$ cat src/rtl/debounce_pkg.sv
// Shared types and helpers for the pushbutton debouncer.
package debounce_pkg;

  typedef enum logic [1:0] {UP, ARMDN, DOWN, ARMUP} deb_state_t;

  // Counter must hold values up to DEBOUNCE_CYCLES without wrapping.
  function automatic int cnt_width(int cycles);
    return $clog2(cycles + 1);
  endfunction

endpackage

$ cat src/rtl/key_debounce_lane.sv
// One key: synchroniser chain, debounce FSM with stability counter,
// registered level and press/release strobes.
module key_debounce_lane
  import debounce_pkg::*;
#(
  parameter int SYNC_STAGES     = 2,
  parameter int DEBOUNCE_CYCLES = 500000
) (
  input  logic clk,
  input  logic reset,
  input  logic key_n,
  output logic pressed,
  output logic press_pulse,
  output logic release_pulse
);

  localparam int CW = cnt_width(DEBOUNCE_CYCLES);
  localparam logic [CW-1:0] CNT_LAST = CW'(DEBOUNCE_CYCLES - 1);

  logic [SYNC_STAGES-1:0] sync;
  logic                   act;
  deb_state_t             state, state_nxt;
  logic [CW-1:0]          cnt, cnt_nxt;
  logic                   pressed_nxt, press_nxt, release_nxt;

  // Sync flops reset to released so a held key is seen only after the chain fills.
  always_ff @(posedge clk or posedge reset) begin
    if (reset) sync <= '1;
    else       sync <= {sync[SYNC_STAGES-2:0], key_n};
  end

  assign act = ~sync[SYNC_STAGES-1];

  always_comb begin
    state_nxt   = state;
    cnt_nxt     = cnt;
    press_nxt   = 1'b0;
    release_nxt = 1'b0;
    case (state)
      UP: begin
        cnt_nxt = '0;
        if (act) state_nxt = ARMDN;
      end
      ARMDN: begin
        if (!act) begin
          state_nxt = UP;
          cnt_nxt   = '0;
        end else if (cnt == CNT_LAST) begin
          state_nxt = DOWN;
          cnt_nxt   = '0;
          press_nxt = 1'b1;
        end else begin
          cnt_nxt = cnt + CW'(1);
        end
      end
      DOWN: begin
        cnt_nxt = '0;
        if (!act) state_nxt = ARMUP;
      end
      ARMUP: begin
        if (act) begin
          state_nxt = DOWN;
          cnt_nxt   = '0;
        end else if (cnt == CNT_LAST) begin
          state_nxt   = UP;
          cnt_nxt     = '0;
          release_nxt = 1'b1;
        end else begin
          cnt_nxt = cnt + CW'(1);
        end
      end
      default: begin
        state_nxt = UP;
        cnt_nxt   = '0;
      end
    endcase
    pressed_nxt = (state_nxt == DOWN) || (state_nxt == ARMUP);
  end

  always_ff @(posedge clk or posedge reset) begin
    if (reset) begin
      state         <= UP;
      cnt           <= '0;
      pressed       <= 1'b0;
      press_pulse   <= 1'b0;
      release_pulse <= 1'b0;
    end else begin
      state         <= state_nxt;
      cnt           <= cnt_nxt;
      pressed       <= pressed_nxt;
      press_pulse   <= press_nxt;
      release_pulse <= release_nxt;
    end
  end

endmodule

$ cat src/rtl/key_debouncer.sv
// Debounces N_KEYS independent active-low pushbuttons; each lane yields a
// clean pressed level plus one-cycle press and release strobes.
module key_debouncer
  import debounce_pkg::*;
#(
  parameter int N_KEYS          = 4,
  parameter int SYNC_STAGES     = 2,
  parameter int DEBOUNCE_CYCLES = 500000
) (
  input  logic              clk,
  input  logic              reset,
  input  logic [N_KEYS-1:0] key_n,
  output logic [N_KEYS-1:0] pressed,
  output logic [N_KEYS-1:0] press_pulse,
  output logic [N_KEYS-1:0] release_pulse
);

  for (genvar i = 0; i < N_KEYS; i++) begin : g_lane
    key_debounce_lane #(
      .SYNC_STAGES    (SYNC_STAGES),
      .DEBOUNCE_CYCLES(DEBOUNCE_CYCLES)
    ) u_lane (
      .clk          (clk),
      .reset        (reset),
      .key_n        (key_n[i]),
      .pressed      (pressed[i]),
      .press_pulse  (press_pulse[i]),
      .release_pulse(release_pulse[i])
    );
  end

endmodule

$ cat config.mk
export PLATFORM = ihp-sg13g2
export DESIGN_NAME = key_debouncer
export DESIGN_NICKNAME = d
export VERILOG_FILES = /design/src/rtl/debounce_pkg.sv /design/src/rtl/key_debounce_lane.sv /design/src/rtl/key_debouncer.sv
export SDC_FILE = /design/constraint.sdc
export NUM_CORES = 1
export LEC_CHECK = 0
export ABC_AREA = 1
export BUFFER_PORTS_ARGS = -buffer_cell sg13g2_buf_4
export CAP_MARGIN = 30
export CELL_PAD_IN_SITES_DETAIL_PLACEMENT = 1
export CELL_PAD_IN_SITES_GLOBAL_PLACEMENT = 2
export CORE_UTILIZATION = 37
export DETAILED_ROUTE_END_ITERATION = 8
export PLACE_DENSITY = 0.87
export SLEW_MARGIN = 20
export SYNTH_ARGS = -nofsm -noshare
export SYNTH_HDL_FRONTEND = slang
export SYNTH_HIERARCHICAL = 1
export SYNTH_SLANG_ARGS = --single-unit
$ cat constraint.sdc
create_clock -name clk -period 1.5 [get_ports clk]
set_clock_uncertainty 0.1 [all_clocks]
set_input_delay 0.15 -clock clk [delete_from_list [all_inputs] [get_ports clk]]
set_output_delay 0.15 -clock clk [all_outputs]
set_load 0.01 [all_outputs]
After elaboration in Yosys (flattened, before gate mapping)
Cells that the tools add are included.

Output and inout port bits: 12. Logic and storage cells: 128. Bits of input ports: 6. Register bits: 104.

Reduce and logical (&&, ||, !) cells: 12. Eq/ne operators: 24. Multiplexer cells: 64. Add/subtract/negate cells: 4.

Operator list (count): $mux 19 (12); $pmux 19 s3 (4); $add 19x1->19 const B (4); $eq 19x19->1 const B (4); $mux 2 (24); $eq 2x2->1 const B (16); $pmux 2 s4 (4); $mux 1 (20); $eq 2x1->1 const B (4); $logic_not 2->1 (4); $reduce_or 2->1 (4); $logic_or 1x1->1 (4).

Depth between registers and ports, before layout
Depth in word-level cells: 6. Depth in mapped cells: 11. Mapped depth without buffers: 11.

Modules after synthesis
Netlist, hierarchy kept.

Modules (own cells, without submodules): key_debounce_lane (g_lane[0].u_lane ...) (seq. area each 1224.7 um^2, times used 3, cells each 118, area an instance 2004.9 um^2); key_debounce_lane (g_lane[3].u_lane) (seq. area each 1224.7 um^2, times used 1, cells each 120, area an instance 2033.9 um^2).

Least setup slack after synthesis
Ideal clock, no wire load.

Path kind: register -> register. Start: reg g_lane[3].u_lane.cnt[0]. End: reg g_lane[3].u_lane.cnt[16]. Cell stages (with the launch flop): 12. Buffers on the path: 0. Arrival time: 1.299 ns. Setup slack: -0.016 ns. Clock period less this slack: 1.516 ns. Data required time: 1.283 ns. Setup time: 0.117 ns. Path through: dfrbpq_1 nand2_2 nor3_2 nand4_1 nor3_2 nand4_1 nor3_2 nand2_2 inv_2 nand2b_2 nand2_2 nor2_2.

Longest elaborated chain between the ends: 4. Elaborated cells on any way between the ends: 6. Classes of those cells: add/sub: 1; eq/ne: 1; mux: 4.

RTL lines: from (decl) (RTL line key_debounce_lane.sv:23) `logic [CW-1:0] cnt, cnt_nxt;`; from (signal assigned) (RTL line key_debounce_lane.sv:89) `cnt <= cnt_nxt;`; $add 19x1->19 or $eq 19x19->1 (tied branches); $mux 19 (*) (RTL line key_debounce_lane.sv:48, key_debounce_lane.sv:64); $mux 19, on equally long branches (RTL line key_debounce_lane.sv:45, key_debounce_lane.sv:61); $pmux 19 s3 (*) (RTL line key_debounce_lane.sv:39) `case (state)`; named net g_lane[3].u_lane.cnt_nxt[16] (RTL line key_debounce_lane.sv:23).

The timed path passes the listed nets; every way through them passes the cells marked *.

Worst setup path in the final report
Start: reg g_lane[1].u_lane.cnt[0]. End: reg g_lane[1].u_lane.cnt[18].

Longest elaborated chain between the ends: 4. Elaborated cells on any way between the ends: 6. Classes of those cells: add/sub: 1; eq/ne: 1; mux: 4.

RTL lines (RTL line): from (decl) (key_debounce_lane.sv:23); from (signal assigned) (key_debounce_lane.sv:89); $add 19x1->19 or $eq 19x19->1 (tied branches); $mux 19 (*) (key_debounce_lane.sv:48, key_debounce_lane.sv:64); $mux 19, on equally long branches (key_debounce_lane.sv:45, key_debounce_lane.sv:61); $pmux 19 s3 (*) (key_debounce_lane.sv:39); named net g_lane[1].u_lane.cnt_nxt[18] (key_debounce_lane.sv:23).

Marked as above.

==> results.sh <==
export IMPL_status="finished, violations left"
export IMPL_violations="fanout limit, setup timing"
export IMPL_drive_above_1_share_pct=17.64
export IMPL_worstSetupEndpointType="flip-flop"
export IMPL_grt_antenna_before_repair=0
export IMPL_drc_errors=0
export IMPL_route_metal4_wl_um=184
export IMPL_wl_metal3_mm=5.249
export IMPL_yosys_most_used_dff="dfrbpq_1"
export IMPL_synth_cells=474
export IMPL_crit_slowest_cell="dfrbpq_2"
export IMPL_row_count=38
export IMPL_yosysUniqueCellTypes=25
export IMPL_syn_nets=480
export IMPL_nNetsFinal=580
export IMPL_fin_area_mm2=0.009716
export IMPL_power_density_mw_per_mm2=635.0
export IMPL_max_slew_margin_pct=91.02
export IMPL_gr_total_overflow=0
export IMPL_antenna_cells=0
export IMPL_tritoncts="done"
export IMPL_cp_arrival_ns=1.62
export IMPL_path_buf_inv=1
export IMPL_peakVddDrop_mv=11.44
export IMPL_start_util_pct=38.15
export IMPL_synth_area_top_cells="dfrbpq_1 61%, nor2_1 8.1%, nor3_1 6.3%, inv_1 5.1%, nand2_1 2.7%"
export IMPL_start_kind="flip-flop"
export IMPL_vias_per_cell=5.803
export IMPL_path_cells="nand2_2, nor3_2, nand4_1, nor3_2, nand4_1, nor3_2, buf_2, nand3_1, nand2_1, a21oi_1"
export IMPL_antenna_left=0
export IMPL_area_growth_pct=20.72
export IMPL_dp_final_hpwl_mm=9.246
export IMPL_cts_made_buffers=17
export IMPL_rsz0062_at_grt="yes"
export IMPL_drv_fanout=1
export IMPL_fin_ws_ns=-0.04516
export IMPL_numPortBuffers=17
export IMPL_h_tree_depth=4
export IMPL_worstPathRequired_ns=1.57
export IMPL_synth_warnings=7
export IMPL_syn_area_mm2=0.008049
export IMPL_path_clk_slew_ns=0.03
export IMPL_finalMaxSlewViolations=0
export IMPL_grt_pass1_vias=3753
export IMPL_vias=3389
export IMPL_taps=0
export IMPL_max_freq_ghz=0.6472
export IMPL_synth_top_area_cell="dfrbpq_1"
export IMPL_routedWlPerCell_um=22.52
export IMPL_dieHeight_um=182.5
export IMPL_grt_start_max_net_pins=17
export IMPL_setup_violations=7
export IMPL_root_buffer="buf_8"
export IMPL_setup_tns_ns=-0.1628
export IMPL_clk_latency_ns=0.30
export IMPL_postPlaceCellArea_mm2=0.008529
export IMPL_grt_pass1_wl_mm=22.06
export IMPL_worst_pin_slew_ns=0.2251
export IMPL_die_w_um=182.5
export IMPL_drt_iter0_drc=151
export IMPL_synth_commonest_cells="100 x dfrbpq_1, 90 x nor2_1, 76 x inv_1"
export IMPL_cts_sinks=100
export IMPL_die_area_mm2=0.03330
export IMPL_netlist_area_leader_share_pct=60.87
export IMPL_ys_seq_area_share_pct=60.87
export IMPL_wl_metal2_mm=7.719
export IMPL_cp_common_cell="nor3_2"
export IMPL_crit_family="simple AND/OR/NAND/NOR gates"
export IMPL_io_pins=18
export IMPL_fin_crit_ns=1.545
export IMPL_worstSetupPathType="flip-flop to flip-flop"
export IMPL_ys_ff_latch=100
export IMPL_core_area_mm2=0.02110
export IMPL_track_usage_pct=5.581
export IMPL_drtPass1Iterations=4
export IMPL_synth_most_common_cell="dfrbpq_1"
export IMPL_leakage_nw=707.7
export IMPL_avgSynthCellArea_um2=16.98
export IMPL_slowest_delay_ns=0.19
export IMPL_holdCritPathClass="input pin to async pin"
export IMPL_drt_wl_total_mm=13.15
export IMPL_finalHoldViolations=0
export IMPL_max_cap_violations=0
export IMPL_period_share_pct=103.0
export IMPL_gp_congestion=0.4538
export IMPL_clock_path_buffers=2
export IMPL_crit_fanout=4
[cell families after synthesis]
family | count (synthesis) | synth area share [%]
AND/OR/NAND/NOR | 271 | 30.52
XOR/XNOR | 4 | 0.7214
flip-flops | 100 | 60.87
AO/OA/AOI/OAI | 18 | 2.299
buffers and inverters | 81 | 5.591
[registers in the layout (all words and copies together) (netlist names)]
register	flops
g_lane.u_lane/cnt	76
g_lane.u_lane/press_pulse	4
g_lane.u_lane/state	4
g_lane.u_lane/release_pulse	4
g_lane.u_lane/sync	8
g_lane.u_lane/pressed	4
[where the power goes]
| group | internal, mW | switching [mW] |
|---|---|---|
| Combinational | 0.0322 | 0.0732 |
| Clock | 1.62 | 0.810 |
| Sequential | 3.62 | 0.00933 |
[routing by layer]
layer	share of wire, %	global-route usage, %	up-vias
Metal5	0	0	-
Metal4	1.4	0	0
Metal3	40	8.206	25
Metal2	59	14.89	1529
Metal1	-	-	1835
[placed cells by master (no fill, tap or decap), drive strengths merged]
cell type and instances:
nor3 69, dfrbpq 100, nor4 12, and3 4, a21oi 12, and2 4
buf 98, nand3 9, dlygate4sd3 4, nor2b 13, xnor2 4, nor2 98
nand2 36, nand2b 7, nand4 16, inv 89, and4 3, o21ai 6
[worst reg2reg max path, stage by stage (launching register included)]
cell      delay [ns]
dfrbpq_2        0.19
nand2_2         0.07
nor3_2          0.09
nand4_1         0.16
nor3_2          0.15
nand4_1         0.17
nor3_2          0.16
buf_2           0.13
nand3_1         0.09
nand2_1         0.06
a21oi_1         0.06
[final timing paths]
path                                                         start                            endpoint  slack, ns  cells after the start
worst max-delay path             g_lane[1].u_lane/cnt[0]$_DFF_PP0_  g_lane[1].u_lane/cnt[18]$_DFF_PP0_      -0.05                     10
worst min-delay path                                         reset   g_lane[0].u_lane/cnt[1]$_DFF_PP0_       0.07                      2
worst max register to register   g_lane[1].u_lane/cnt[0]$_DFF_PP0_  g_lane[1].u_lane/cnt[18]$_DFF_PP0_      -0.05                     10
worst min register to register  g_lane[3].u_lane/sync[0]$_DFF_PP1_  g_lane[3].u_lane/sync[1]$_DFF_PP1_       0.09                      0
max in group asynchronous                                    reset  g_lane[3].u_lane/cnt[18]$_DFF_PP0_       0.85                      3
min in group clk                g_lane[3].u_lane/sync[0]$_DFF_PP1_  g_lane[3].u_lane/sync[1]$_DFF_PP1_       0.09                      0
[stage by stage]
step                setup slack (ns)  utilization, %  instances  total power, mW  hold slack, ns
floorplan                  -0.005763               -        474            3.721         0.08358
global placement            -0.03619           40.43        523            3.759         0.08797
detailed placement          -0.08049           40.43        523            3.763         0.08806
CTS                         -0.02704           45.38        577            6.213         0.06783
global route                 -0.2072           46.05        584            6.326         0.07248
finish                      -0.04516           46.05        584            6.170         0.07345
[cell type report]
class                   count  area, um2
flip-flops and latches    100       4912
clock buffers              17      749.3
fillers                  1435      11380
inverters                  77      430.0
repair buffers             85      789.3
clock inverters            12      65.32
multi-input cells         293       2771
[timing repair]
action                                 CTS  global route
setup endpoints to repair               15            31
setup buffers                           21            16
pin swaps                               10            22
endpoints found under the hold margin    4             0
gates resized for setup                  3            26
hold buffers                             4             0
No activity file was read; power rests on OpenSTA's default activity.
